### src/rtl/mapu_b_host_if.sv
// Job, MAPU data-plane, MAPU control, result and status signals of the MAPU host block.
// master: the host block itself; slave: the job source, MAPU and result sink around it.
interface mapu_b_host_if #(
  parameter int DATA_WIDTH = 32
);
  logic                      j_vld;
  logic                      j_rdy;
  logic                      j_op;
  logic [4*DATA_WIDTH-1:0]   j_a;
  logic [4*DATA_WIDTH-1:0]   j_b;

  logic                      dpi_vld;
  logic                      dpi_rdy;
  logic [DATA_WIDTH-1:0]     dpi_r0, dpi_r1, dpi_r2, dpi_r3;

  logic                      dpo_vld;
  logic                      dpo_rdy;
  logic [DATA_WIDTH-1:0]     dpo_r0, dpo_r1, dpo_r2, dpo_r3;

  logic                      cp_en;
  logic                      cp_op;
  logic                      cp_of;

  logic                      r_vld;
  logic                      r_rdy;
  logic [4*DATA_WIDTH-1:0]   r_data;
  logic                      r_of;

  logic                      busy;
  logic                      err_to;

  modport master (
    input  j_vld, j_op, j_a, j_b,
    input  dpi_rdy,
    input  dpo_vld, dpo_r0, dpo_r1, dpo_r2, dpo_r3,
    input  cp_of,
    input  r_rdy,
    output j_rdy,
    output dpi_vld, dpi_r0, dpi_r1, dpi_r2, dpi_r3,
    output dpo_rdy,
    output cp_en, cp_op,
    output r_vld, r_data, r_of,
    output busy, err_to
  );

  modport slave (
    output j_vld, j_op, j_a, j_b,
    output dpi_rdy,
    output dpo_vld, dpo_r0, dpo_r1, dpo_r2, dpo_r3,
    output cp_of,
    output r_rdy,
    input  j_rdy,
    input  dpi_vld, dpi_r0, dpi_r1, dpi_r2, dpi_r3,
    input  dpo_rdy,
    input  cp_en, cp_op,
    input  r_vld, r_data, r_of,
    input  busy, err_to
  );
endinterface

### src/rtl/mapu_b_host.sv
// Host sequencer for a 4-row MAPU: takes one job, streams A then B rows, collects the result.
// Optional result watchdog enabled by defining MAPU_B_HOST_TIMEOUT_EN.
module mapu_b_host #(
  parameter int DATA_WIDTH     = 32,
  parameter int TIMEOUT_CYCLES = 1024
) (
  input logic           clk,
  input logic           reset,
  mapu_b_host_if.master bus
);
  localparam int W = DATA_WIDTH;

  typedef enum logic [2:0] {IDLE, SEND_A, SEND_B, WAIT_RES, PUSH_RES} state_e;

  state_e         state_q, state_d;
  logic           op_q, op_d;
  logic [4*W-1:0] a_q, a_d;
  logic [4*W-1:0] b_q, b_d;
  logic [4*W-1:0] rdata_q, rdata_d;
  logic           rof_q, rof_d;
  logic           dpo_hs;
  logic           timeout;
  logic [4*W-1:0] dpi_rows;

  // Any dpo_vld outside WAIT_RES is ignored because dpo_rdy is low there.
  assign dpo_hs = (state_q == WAIT_RES) && bus.dpo_vld;

`ifdef MAPU_B_HOST_TIMEOUT_EN
  localparam int CW = $clog2(TIMEOUT_CYCLES + 1);

  logic [CW-1:0] cnt_q, cnt_d;

  always_comb begin
    cnt_d = cnt_q;
    if (state_q == SEND_B && bus.dpi_rdy)
      cnt_d = '0;
    else if (state_q == WAIT_RES && !dpo_hs && !timeout)
      cnt_d = cnt_q + 1'b1;
  end

  always_ff @(posedge clk) begin
    if (reset) cnt_q <= '0;
    else       cnt_q <= cnt_d;
  end

  // A result arriving on the expiry cycle still wins over the timeout.
  assign timeout = (state_q == WAIT_RES) && (cnt_q == CW'(TIMEOUT_CYCLES)) && !dpo_hs;
`else
  logic unused_timeout_cfg;
  assign unused_timeout_cfg = |TIMEOUT_CYCLES;
  assign timeout            = 1'b0;
`endif

  always_comb begin
    // NOTE: every variable gets a default before the case so no path infers a latch.
    state_d = state_q;
    op_d    = op_q;
    a_d     = a_q;
    b_d     = b_q;
    rdata_d = rdata_q;
    rof_d   = rof_q;
    unique case (state_q)
      IDLE: if (bus.j_vld) begin
        op_d    = bus.j_op;
        a_d     = bus.j_a;
        b_d     = bus.j_b;
        state_d = SEND_A;
      end
      SEND_A: if (bus.dpi_rdy) state_d = SEND_B;
      SEND_B: if (bus.dpi_rdy) state_d = WAIT_RES;
      WAIT_RES: begin
        if (dpo_hs) begin
          rdata_d = {bus.dpo_r3, bus.dpo_r2, bus.dpo_r1, bus.dpo_r0};
          rof_d   = bus.cp_of;
          state_d = PUSH_RES;
        end else if (timeout) begin
          state_d = IDLE;
        end
      end
      PUSH_RES: if (bus.r_rdy) state_d = IDLE;
      default:  state_d = IDLE;
    endcase
  end

  always_ff @(posedge clk) begin
    // NOTE: sequential state uses non-blocking assignments so all registers update together.
    if (reset) begin
      state_q <= IDLE;
      op_q    <= 1'b0;
      a_q     <= '0;
      b_q     <= '0;
      rdata_q <= '0;
      rof_q   <= 1'b0;
    end else begin
      state_q <= state_d;
      op_q    <= op_d;
      a_q     <= a_d;
      b_q     <= b_d;
      rdata_q <= rdata_d;
      rof_q   <= rof_d;
    end
  end

  assign dpi_rows = (state_q == SEND_A) ? a_q :
                    (state_q == SEND_B) ? b_q : '0;

  assign bus.j_rdy   = (state_q == IDLE);
  assign bus.busy    = (state_q != IDLE);
  assign bus.dpi_vld = (state_q == SEND_A) || (state_q == SEND_B);
  assign bus.dpi_r0  = dpi_rows[0*W +: W];
  assign bus.dpi_r1  = dpi_rows[1*W +: W];
  assign bus.dpi_r2  = dpi_rows[2*W +: W];
  assign bus.dpi_r3  = dpi_rows[3*W +: W];
  assign bus.cp_en   = (state_q == SEND_A) || (state_q == SEND_B) || (state_q == WAIT_RES);
  assign bus.cp_op   = bus.cp_en && op_q;
  assign bus.dpo_rdy = (state_q == WAIT_RES);
  assign bus.r_vld   = (state_q == PUSH_RES);
  assign bus.r_data  = rdata_q;
  assign bus.r_of    = rof_q;
  // Gated so a reset landing on the expiry cycle never reports a timeout.
  assign bus.err_to  = timeout && !reset;
endmodule

### src/flat_wrapper.sv
// flat-port wrapper written by rule: the top's interface ports become plain ports
module mapu_b_host_flat 
#(
  parameter int DATA_WIDTH     = 32,
  parameter int TIMEOUT_CYCLES = 1024
)
  (clk, reset, bus_j_vld, bus_j_op, bus_j_a, bus_j_b, bus_dpi_rdy, bus_dpo_vld, bus_dpo_r0, bus_dpo_r1, bus_dpo_r2, bus_dpo_r3, bus_cp_of, bus_r_rdy, bus_j_rdy, bus_dpi_vld, bus_dpi_r0, bus_dpi_r1, bus_dpi_r2, bus_dpi_r3, bus_dpo_rdy, bus_cp_en, bus_cp_op, bus_r_vld, bus_r_data, bus_r_of, bus_busy, bus_err_to);
  mapu_b_host_if #(.DATA_WIDTH(DATA_WIDTH)) bus_i ();
  input logic clk;
  input logic reset;
  input wire logic [$bits(bus_i.j_vld)-1:0] bus_j_vld;
  input wire logic [$bits(bus_i.j_op)-1:0] bus_j_op;
  input wire logic [$bits(bus_i.j_a)-1:0] bus_j_a;
  input wire logic [$bits(bus_i.j_b)-1:0] bus_j_b;
  input wire logic [$bits(bus_i.dpi_rdy)-1:0] bus_dpi_rdy;
  input wire logic [$bits(bus_i.dpo_vld)-1:0] bus_dpo_vld;
  input wire logic [$bits(bus_i.dpo_r0)-1:0] bus_dpo_r0;
  input wire logic [$bits(bus_i.dpo_r1)-1:0] bus_dpo_r1;
  input wire logic [$bits(bus_i.dpo_r2)-1:0] bus_dpo_r2;
  input wire logic [$bits(bus_i.dpo_r3)-1:0] bus_dpo_r3;
  input wire logic [$bits(bus_i.cp_of)-1:0] bus_cp_of;
  input wire logic [$bits(bus_i.r_rdy)-1:0] bus_r_rdy;
  output wire logic [$bits(bus_i.j_rdy)-1:0] bus_j_rdy;
  output wire logic [$bits(bus_i.dpi_vld)-1:0] bus_dpi_vld;
  output wire logic [$bits(bus_i.dpi_r0)-1:0] bus_dpi_r0;
  output wire logic [$bits(bus_i.dpi_r1)-1:0] bus_dpi_r1;
  output wire logic [$bits(bus_i.dpi_r2)-1:0] bus_dpi_r2;
  output wire logic [$bits(bus_i.dpi_r3)-1:0] bus_dpi_r3;
  output wire logic [$bits(bus_i.dpo_rdy)-1:0] bus_dpo_rdy;
  output wire logic [$bits(bus_i.cp_en)-1:0] bus_cp_en;
  output wire logic [$bits(bus_i.cp_op)-1:0] bus_cp_op;
  output wire logic [$bits(bus_i.r_vld)-1:0] bus_r_vld;
  output wire logic [$bits(bus_i.r_data)-1:0] bus_r_data;
  output wire logic [$bits(bus_i.r_of)-1:0] bus_r_of;
  output wire logic [$bits(bus_i.busy)-1:0] bus_busy;
  output wire logic [$bits(bus_i.err_to)-1:0] bus_err_to;
  assign bus_i.j_vld = bus_j_vld;
  assign bus_i.j_op = bus_j_op;
  assign bus_i.j_a = bus_j_a;
  assign bus_i.j_b = bus_j_b;
  assign bus_i.dpi_rdy = bus_dpi_rdy;
  assign bus_i.dpo_vld = bus_dpo_vld;
  assign bus_i.dpo_r0 = bus_dpo_r0;
  assign bus_i.dpo_r1 = bus_dpo_r1;
  assign bus_i.dpo_r2 = bus_dpo_r2;
  assign bus_i.dpo_r3 = bus_dpo_r3;
  assign bus_i.cp_of = bus_cp_of;
  assign bus_i.r_rdy = bus_r_rdy;
  assign bus_j_rdy = bus_i.j_rdy;
  assign bus_dpi_vld = bus_i.dpi_vld;
  assign bus_dpi_r0 = bus_i.dpi_r0;
  assign bus_dpi_r1 = bus_i.dpi_r1;
  assign bus_dpi_r2 = bus_i.dpi_r2;
  assign bus_dpi_r3 = bus_i.dpi_r3;
  assign bus_dpo_rdy = bus_i.dpo_rdy;
  assign bus_cp_en = bus_i.cp_en;
  assign bus_cp_op = bus_i.cp_op;
  assign bus_r_vld = bus_i.r_vld;
  assign bus_r_data = bus_i.r_data;
  assign bus_r_of = bus_i.r_of;
  assign bus_busy = bus_i.busy;
  assign bus_err_to = bus_i.err_to;
  mapu_b_host #(.DATA_WIDTH(DATA_WIDTH), .TIMEOUT_CYCLES(TIMEOUT_CYCLES)) u_core (.clk(clk), .reset(reset), .bus(bus_i));
endmodule
### config.mk
export PLATFORM = asap7
export DESIGN_NAME = mapu_b_host_flat
export DESIGN_NICKNAME = d
export VERILOG_FILES = /design/src/rtl/mapu_b_host_if.sv /design/src/rtl/mapu_b_host.sv /design/src/flat_wrapper.sv
export SDC_FILE = /design/constraint.sdc
export NUM_CORES = 1
export LEC_CHECK = 0
export BUFFER_PORTS_ARGS = -buffer_cell BUFx2_ASAP7_75t_R
export CORE_MARGIN = 1
export CORE_UTILIZATION = 40
export CORNER = TC
export DETAILED_ROUTE_END_ITERATION = 8
export PLACE_DENSITY_LB_ADDON = 0.2
export SLEW_MARGIN = 40
export SYNTH_ARGS = -nofsm -noshare
export SYNTH_HDL_FRONTEND = slang
export SYNTH_SLANG_ARGS = --single-unit
### constraint.sdc
# times in ps, capacitances in fF
create_clock -name clk -period 319 [get_ports clk]
set_input_delay 31.9 -clock clk [delete_from_list [all_inputs] [get_ports clk]]
set_output_delay 31.9 -clock clk [all_outputs]
set_load 0.5 [all_outputs]
==> results.py, run 1 <==
metrics = {
    "logic_synthesis": {
        "postSynthCellCount": 1612,
        "yosys_warnings": 1,
        "synth_common_cells": "DFFHQNx1, NAND2x1, OA211x2",
        "netlist_area_um2": 234.6,
        "synth_ff_type": "DFFHQNx1",
        "synth.distinct_cells": 22,
        "yosys.cell_count.top_type": "DFFHQNx1",
        "synth_top_area_frac": 0.4835,
        "synth_area_leaders": "DFFHQNx1, OA211x2, NAND2x1",
        "yosysSeqAreaShare": 0.4835,
        "syn_nets": 2004,
        "yosys.area.top_type": "DFFHQNx1",
        "synth.ff_latch_count": 389,
        "synthArstFlopShare": 0,
        "syn-mean-instance-area_um2": 0.1455,
    },
    "pwr": {
        "p_leak_nw": 360.3,
        "vdd_drop_max_uv": 5015,
        "p_per_area_nw_per_um2": 10390,
    },
    "timing": {
        "drv_slew": 0,
        "worst_clock_skew_ps": 8.797,
        "setup_viol": 130,
        "fmax_mhz": 2817,
        "relSlewSlack": 0.5569,
        "rsz0062_at_grt": "true",
        "period_needed_ps": 354.9,
        "setup_tns_ps": -3654,
        "fin_crit_sh": 1.113,
        "worst_slack_ps": -35.93,
        "tightest_slew_ps": 141.8,
        "hold_viol": 0,
    },
    "final_layout": {
        "finalNonFillerCells": 3426,
        "final.fill_count": 2515,
        "area_growth_pct": 57.75,
        "nNetsFinal": 3627,
        "antenna-diode-count": 0,
        "finalCoreUtilization": 0.6366,
        "drive_gt1_frac": 0.6758,
    },
    "clock_network": {
        "htree_levels": 1,
        "clock_sinks": 389,
        "clockBufferDepth": 3,
        "path_clk_slew_ps": 21,
        "clockRootBuffer": "BUFx8",
        "clkLatencyLatePin_ps": 94,
        "cts_buffers": 23,
        "cts_tree": "done",
    },
    "critical_path": {
        "crit_start": "u_core.state_q[2]$_SDFFE_PP0P_",
        "worstPathMaxFanout": 14,
        "required_ps": 287,
        "startpoint_type": "register",
        "critPathKind": "reg2out",
        "reg2reg_to": "u_core.a_q[71]$_SDFFE_PP0P_",
        "cp-end-kind": "output pin",
        "critPathArrivalTime_ps": 323,
        "rr_worst_depth": 8,
        "regToRegStartpoint": "u_core.state_q[1]$_SDFFE_PP0P_",
        "r2r_slack_ps": -7,
        "critPathCapture": "bus_dpi_r1[10]",
    },
    "route": {
        "antenna_left": 0,
        "first_pass_iters": 4,
        "routedWlPerCell_um": 2.224,
        "first_iter_violations": 610,
        "via_per_inst": 6.699,
        "via_count": 22952,
        "post-route-drc-count": 0,
        "routed_wl_um": 7620,
    },
    "die": {
        "die-area_um2": 687.4,
        "die_x_um": 26.22,
        "start_util": 0.4036,
        "row_count": 89,
        "die_y_um": 26.22,
        "ios": 657,
        "coreArea_um2": 581.3,
    },
    "placement": {
        "post-dp-hpwl_um": 4885,
        "placedCellCount": 2346,
        "gp_congestion": 0.6071,
        "port_buffers": 655,
    },
    "worst_hold_path": {
        "hold_class": "in2reg",
    },
    "global_routing": {
        "grt_pass1_wl_um": 10110,
        "grt_pass1_vias": 19243,
        "overflow": 0,
        "grt_usage": 0.1157,
        "grt_max_degree": 104,
    },
    "status": {
        "violations": "negative setup slack",
        "outcome": "complete, but fails checks",
    },
    "job": {
        "drv_cap": 0,
    },
}
[registers in the layout, indices dropped and copies added, names as in the netlist]
signal / cells
u_core.op_q: 1
u_core.a_q: 128
u_core.b_q: 128
u_core.bus.r_data: 128
u_core.state_q: 3
u_core.bus.r_of: 1
[worst min-delay path by stage]
| stage | from | end | cells after the start |
|---|---|---|---|
| global placement | reset | u_core.state_q[2]$_SDFFE_PP0P_ | 2 |
| CTS | bus_dpo_r0[3] | u_core.bus.r_data[3]$_SDFFE_PP0P_ | 2 |
| finish | bus_dpo_r3[12] | u_core.bus.r_data[108]$_SDFFE_PP0P_ | 4 |
| global route | bus_dpo_r1[28] | u_core.bus.r_data[60]$_SDFFE_PP0P_ | 4 |
| floorplan | reset | u_core.state_q[2]$_SDFFE_PP0P_ | 1 |
| detailed placement | reset | u_core.state_q[2]$_SDFFE_PP0P_ | 2 |
[cell families (layout without fill, tap and decap cells)]
logic type / count (synthesis) / in the layout / synth area share
compound gates: 519 / 519 / 0.2740
simple gates: 406 / 406 / 0.1521
flops: 389 / 389 / 0.4835
buf+inv: 297 / 1933 / 0.09017
other cells: 1 / 1 / 0.0001864
[critical path: stages (launching register included)]
cell      delay, ps
DFFHQNx1         66
INVx1            17
OR3x1            37
BUFx6f           30
BUFx12f          25
OAI22x1          21
BUFx3            21
[per-layer routing]
metal,vias up,global-route usage,wire [um]
M7,-,0,0
M6,0,0,1
M5,2,0.05263,424
M4,391,0.07664,1138
M3,1773,0.2088,3571
M2,11936,0.2369,2484
M1,8850,-,-
[layout make-up]
type                            count  area (um^2)  area share
Clock buffer                       35        9.346     0.02525
Clock inverter                      3       0.5978    0.001615
Multi-Input combinational cell    925        100.3      0.2709
Tie cell                            1      0.04374   0.0001182
Tap cell                          178        5.190     0.01402
Inverter                          137        6.051     0.01635
Timing Repair Buffer             1758        135.2      0.3652
Sequential cell                   389        113.4      0.3065
[metrics by stage]
stage | hold WS [ps] | cell area [um^2] | setup slack [ps] | total power, mW
floorplan | 30.01 | 234.6 | 59.47 | 2.285
global placement | 55.44 | 279.6 | 41.35 | 2.444
detailed placement | 54.85 | 279.6 | 37.17 | 2.447
CTS | -35.75 | 328.1 | -31.93 | 3.708
global route | -1.121 | 370.1 | -45.03 | 3.935
finish | 3.070 | 370.1 | -35.93 | 3.846
[where the power goes]
group | internal [mW] | switching [mW]
logic | 0.554 | 0.398
clock network | 0.620 | 0.525
registers | 1.63 | 0.114
[cell usage in the layout (no fill, tap or decap), types with 5 or more instances in the layout]
cell type,n
BUFx2,1614
DFFHQNx1,389
OA211x2,386
NAND2x1,384
INVx1,135
OAI22x1,128
BUFx3,97
BUFx6f,25
BUFx16f,22
BUFx12f,14
BUFx4f,10
AND3x1,5
NAND2x2,5
[what timing repair did]
| action | in CTS | in global routing |
|---|---|---|
| hold buffers | 480 | 546 |
| cloned | 3 | 3 |
| endpoints found under the hold margin | 389 | 230 |
| endpoints found under the setup margin | 129 | 135 |
| pin swaps | 1 | 3 |
| setup buffers | 7 | 3 |
| resized for setup | 96 | 37 |
Note: power is estimated with default switching activity, not from simulation.
==> inputs of run 2 (changes only) <==
--- a/config.mk
+++ b/config.mk
@@ -5,11 +5,12 @@
 export SDC_FILE = /design/constraint.sdc
 export NUM_CORES = 1
 export LEC_CHECK = 0
-export BUFFER_PORTS_ARGS = -buffer_cell BUFx2_ASAP7_75t_R
 export CORE_MARGIN = 1
 export CORE_UTILIZATION = 40
 export CORNER = TC
+export CTS_BUF_LIST = BUFx8_ASAP7_75t_R
 export DETAILED_ROUTE_END_ITERATION = 8
+export DONT_BUFFER_PORTS = 1
 export PLACE_DENSITY_LB_ADDON = 0.2
 export SLEW_MARGIN = 40
 export SYNTH_ARGS = -nofsm -noshare
==> run 2 against run 1 <==
  * The run ends with negative hold slack, negative setup slack unresolved
  * Sequential power about the same
  * Maximum frequency up 6.8%
  * First-iteration DRC count down 13%
  * Clock power up 5%
  * Non-clock buffer count down 880
  * Register-to-register slack better by 7 ps
  * Global-route usage down 0.66 points
  * Critical path type unchanged
  * Largest power group unchanged
==> results.py, run 2 (synthesis gave the netlist of run 1 again) <==
metrics = {
    "clock_network": {
        "clockBufferDepth": 3,
        "clock_sinks": 389,
        "cts_tree": "done",
        "path_clk_slew_ps": 16,
        "htree_levels": 2,
        "cts_buffers": 48,
        "clkLatencyLatePin_ps": 87,
        "clockRootBuffer": "BUFx8",
    },
    "route": {
        "route.m4.wl_um": 1026,
        "routed_wl_um": 6979,
        "post-route-drc-count": 0,
        "first_pass_iters": 4,
        "first_iter_violations": 529,
        "wl_m2_um": 2355,
        "routedWlPerCell_um": 2.686,
        "via_count": 19406,
        "m3_length_um": 3120,
        "antenna_left": 0,
        "via_per_inst": 7.470,
    },
    "pwr": {
        "vdd_drop_max_uv": 3811,
        "seqPwrFrac": 0.465,
        "p_per_area_nw_per_um2": 12160,
        "p_sw_frac": 0.2709,
        "intPower_mw": 2.745,
        "p_leak_nw": 290.4,
        "p_clk_frac": 0.322,
        "finalPower_mw": 3.765,
        "combPwrFrac": 0.213,
        "p_switching_mw": 1.020,
    },
    "global_routing": {
        "grt_max_degree": 72,
        "overflow": 0,
        "grt_pass1_vias": 16083,
        "grt_pass1_wl_um": 9334,
        "grt_usage": 0.1091,
    },
    "timing": {
        "setup_tns_ps": -725.7,
        "fin_crit_sh": 1.041,
        "tightest_slew_ps": 131.7,
        "holdWs_ps": -24.33,
        "worst_slack_ps": -13.21,
        "setup_viol": 120,
        "rsz0062_at_grt": "true",
        "relSlewSlack": 0.5883,
        "period_needed_ps": 332.2,
        "hold_viol": 268,
        "drv_slew": 0,
        "worst_clock_skew_ps": 4.916,
        "fmax_mhz": 3010,
    },
    "final_layout": {
        "final_area_um2": 309.6,
        "area_growth_pct": 31.97,
        "nNetsFinal": 2772,
        "mostFrequentLayoutCell": "BUFx2",
        "drive_gt1_frac": 0.5579,
        "antenna-diode-count": 0,
        "final_cell_mix": "BUFx2, DFFHQNx1, NAND2x1",
        "finalCoreUtilization": 0.5326,
        "finalNonFillerCells": 2598,
    },
    "critical_path": {
        "required_ps": 287,
        "critPathArrivalTime_ps": 300,
        "critPathKind": "reg2out",
        "worstPathMaxFanout": 8,
        "crit_start": "u_core.state_q[2]$_SDFFE_PP0P_",
        "cp-end-kind": "output pin",
        "startpoint_type": "register",
        "regToRegStartpoint": "u_core.state_q[1]$_SDFFE_PP0P_",
    },
    "placement": {
        "place_ws_ps": 39.82,
        "post-dp-hpwl_um": 4555,
        "placedCellCount": 1689,
        "post_dp_cell_area_um2": 231.6,
        "port_buffers": 0,
        "gp_congestion": 0.6148,
    },
    "status": {
        "violations": "negative hold slack, negative setup slack",
        "outcome": "complete, but fails checks",
    },
    "die": {
        "die_x_um": 26.22,
        "ios": 657,
        "coreArea_um2": 581.3,
        "die_y_um": 26.22,
        "start_util": 0.4036,
        "die-area_um2": 687.4,
        "row_count": 89,
    },
    "job": {
        "drv_cap": 0,
    },
    "worst_hold_path": {
        "min_from": "bus_dpo_r3[16]",
        "hold_class": "in2reg",
    },
}
## run 2: cell types whose count changed in the layout (fill, tap and decap cells not counted), sizes merged
cell     delta
INV        +27
BUF       -854
CKINVDC     -1
## run 2: layout make-up
| cell class | instances | area [um^2] |
|---|---|---|
| fillers | 2605 | 271.7 |
| flip-flops and latches | 389 | 113.4 |
| multi-input cells | 925 | 100.1 |
| repair buffers | 878 | 72.51 |
| clock buffers | 61 | 10.67 |
| inverters | 137 | 6.051 |
| well taps | 178 | 5.190 |
| clock inverters | 29 | 1.618 |
| tie cells | 1 | 0.04374 |
## run 2: repair_timing
item,4_1_cts,5_1_grt
hold buffers,362,434
endpoints found under the setup margin,129,187
gates cloned,13,3
gates resized for setup,82,24
pin swaps,8,12
setup buffers,7,0
endpoints found under the hold margin,389,389
## run 2: per-layer routing
metal / part of all wire / global-route usage / vias up
M7: 0 / 0 / -
M6: 0.00014 / 0 / 2
M5: 0.068 / 0.05027 / 8
M4: 0.15 / 0.07647 / 443
M3: 0.45 / 0.1947 / 1594
M2: 0.34 / 0.2217 / 10192
M1: - / - / 7167
## run 2: worst paths after layout
| check | endpoint | slack [ps] | cells after the start |
|---|---|---|---|
| worst max-delay path | bus_dpi_r3[13] | -13 | 6 |
| worst min-delay path | u_core.bus.r_data[112]$_SDFFE_PP0P_ | -24 | 2 |
| worst max register to register | u_core.bus.r_data[67]$_SDFFE_PP0P_ | -0.08 | 9 |
| worst min register to register | u_core.bus.r_data[58]$_SDFFE_PP0P_ | 83 | 2 |
## run 2: power groups by stage
stage | logic [mW] | clock network [mW] | registers [mW]
after floorplan | 0.503 | 0 | 1.78
after global placement | 0.517 | 0 | 1.79
after detailed placement | 0.521 | 0 | 1.79
after global routing | 0.838 | 1.27 | 1.75
final | 0.802 | 1.21 | 1.75
after CTS | 0.686 | 1.22 | 1.75
## run 2: critical path, cell delays in order (launching register included)
cell	delay (ps)
DFFHQNx1	58
BUFx3	26
AND2x4	20
NAND2x2	21
BUFx12f	26
BUFx16f	30
OAI22x1	16
==> inputs of run 3 (changes only) <==
--- a/config.mk
+++ b/config.mk
@@ -12,6 +12,7 @@
 export DETAILED_ROUTE_END_ITERATION = 8
 export DONT_BUFFER_PORTS = 1
 export PLACE_DENSITY_LB_ADDON = 0.2
+export RECOVER_POWER = 100
 export SLEW_MARGIN = 40
 export SYNTH_ARGS = -nofsm -noshare
 export SYNTH_HDL_FRONTEND = slang
==> constraint.sdc (replaced) <==
# times in ps, capacitances in fF
create_clock -name clk -period 380 [get_ports clk]
set_input_delay 38 -clock clk [delete_from_list [all_inputs] [get_ports clk]]
set_output_delay 38 -clock clk [all_outputs]
set_load 0.5 [all_outputs]
==> run 3 against run 2 <==
  * Sequential power fell by 16%
  * Register-to-register slack better by 8 ps
  * Power down 18%
  * Via count down 2.2%
  * Clock skew increased by 1.4 ps
  * Sequential share of layout area grew 1.3 points
  * Flip-flop and latch count stayed put
  * Die area did not move
  * The run ends with negative hold slack unresolved
  * Critical path depth grew 1
==> results.py, run 3 (synthesis gave the netlist of run 1 again) <==
metrics = {
    "final_layout": {
        "nNetsFinal": 2729,
        "final_cell_mix": "BUFx2, NAND2x1, OA211x2, DFFHQNx1, INVx1",
        "finalNonFillerCells": 2547,
        "mostFrequentLayoutCell": "BUFx2",
        "final.fill_count": 2681,
        "area_growth_pct": 27.63,
        "antenna-diode-count": 0,
        "final_area_um2": 299.4,
        "finalCoreUtilization": 0.5151,
        "drive_gt1_frac": 0.5488,
        "multi_input_area_um2": 99.99,
        "seq_area_um2": 113.5,
    },
    "critical_path": {
        "path_cells": "BUFx2, BUFx2, OR4x1, BUFx3, NAND2x1, OA211x2, BUFx2",
        "cpLargestDelayFamily": "buffers and inverters",
        "crit_slowest_cell": "BUFx3",
        "required_ps": 455,
        "cp_common_cell": "BUFx2",
        "startpoint_type": "register",
        "critPathArrivalTime_ps": 447,
        "critPathKind": "reg2reg",
        "cp_num_buf_inv": 4,
        "cp-end-kind": "register",
        "max_stage_delay_ps": 72,
        "worstPathMaxFanout": 44,
    },
    "timing": {
        "drv_slew": 0,
        "worst_clock_skew_ps": 6.306,
        "period_needed_ps": 372.1,
        "hold_viol": 62,
        "fmax_mhz": 2687,
        "tightest_slew_ps": 175.7,
        "relSlewSlack": 0.4509,
        "setup_viol": 0,
        "fin_crit_sh": 0.9792,
        "holdWs_ps": -19.95,
    },
    "route": {
        "route.m4.wl_um": 1081,
        "routedWlPerCell_um": 2.621,
        "routed_wl_um": 6676,
        "via_per_inst": 7.455,
        "first_iter_violations": 452,
        "via_count": 18987,
        "antenna_left": 0,
        "m3_length_um": 2900,
        "post-route-drc-count": 0,
        "wl_m2_um": 2238,
        "first_pass_iters": 4,
    },
    "clock_network": {
        "path_clk_slew_ps": 15,
        "clock_sinks": 389,
        "clockRootBuffer": "BUFx8",
        "cts_tree": "done",
        "htree_levels": 2,
        "clockBufferDepth": 3,
        "cts_buffers": 48,
        "clkLatencyLatePin_ps": 88,
    },
    "die": {
        "die-area_um2": 687.4,
        "die_y_um": 26.22,
        "row_count": 89,
        "start_util": 0.4036,
        "coreArea_um2": 581.3,
        "ios": 657,
        "die_x_um": 26.22,
    },
    "global_routing": {
        "grt_usage": 0.1073,
        "grt_max_degree": 88,
        "grt_pass1_vias": 15709,
        "overflow": 0,
        "grt_pass1_wl_um": 9218,
    },
    "status": {
        "violations": "negative hold slack",
        "outcome": "complete, but fails checks",
    },
    "job": {
        "drv_cap": 0,
    },
    "placement": {
        "placedCellCount": 1675,
        "port_buffers": 0,
        "post_dp_cell_area_um2": 230.1,
        "gp_congestion": 0.6012,
        "post-dp-hpwl_um": 4486,
    },
    "worst_hold_path": {
        "hold_class": "in2reg",
    },
    "pwr": {
        "vdd_drop_max_uv": 2892,
        "finalPower_mw": 3.083,
        "p_leak_nw": 273.5,
        "p_per_area_nw_per_um2": 10300,
    },
}
run 3: layout make-up:
cell class	instances	area share
clock buffer	61	0.03564
clock inverter	21	0.003603
inverter	137	0.02021
sequential	389	0.3790
multi-input combinational	925	0.3339
timing repair buffer	835	0.2102
tie	1	0.0001461
tap	178	0.01733
run 3: worst register-to-register path, stage delays in order, from the launching register on:
cell,delay [ps]
DFFHQNx2,69
BUFx2,29
BUFx2,20
OR4x1,68
BUFx3,76
NAND2x1,46
OA211x2,32
BUFx2,19
run 3: layer usage:
layer  up-vias  global-route usage
M1        7073                   -
M2        9899              0.2213
M3        1596              0.1806
M4         415             0.07681
M5           4             0.05865
M6           0                   0
M7           -                   0
run 3: power by group:
part / switching (mW) / total (mW) / internal, mW / leakage, nW
Sequential: 0.0942 / 1.47 / 1.38 / 87.3
Combinational: 0.287 / 0.619 / 0.332 / 171
Clock: 0.441 / 0.994 / 0.553 / 15.4
Total: 0.823 / 3.08 / 2.26 / 274
run 3: repair_timing:
action | in CTS | in global routing
gates resized for setup | 14 | 3
setup buffers | 2 | 9
hold buffers | 354 | 425
pin swaps | 1 | 2
setup endpoints to repair | 127 | 114
hold endpoints to repair | 389 | 389
run 3: through the flow:
stage / worst slack [ps] / setup TNS, ps / hold slack (ps)
detailed placement: 50.66 / 0 / 37.24
CTS: -0.4310 / -0.4310 / -39.02
global route: -0.4691 / -0.4691 / -27.66
finish: 7.901 / 0 / -19.95
global placement: 51.01 / 0 / 37.31
floorplan: 115.7 / 0 / 36.11
run 3: worst paths after layout:
path / start / to / slack (ps) / depth (start not counted)
worst max-delay path: u_core.state_q[1]$_SDFFE_PP0P_ / u_core.bus.r_data[32]$_SDFFE_PP0P_ / 8 / 7
worst min-delay path: bus_dpi_rdy / u_core.state_q[1]$_SDFFE_PP0P_ / -20 / 2
worst max register to register: u_core.state_q[1]$_SDFFE_PP0P_ / u_core.bus.r_data[32]$_SDFFE_PP0P_ / 8 / 7
worst min register to register: u_core.state_q[2]$_SDFFE_PP0P_ / u_core.state_q[1]$_SDFFE_PP0P_ / 85 / 1
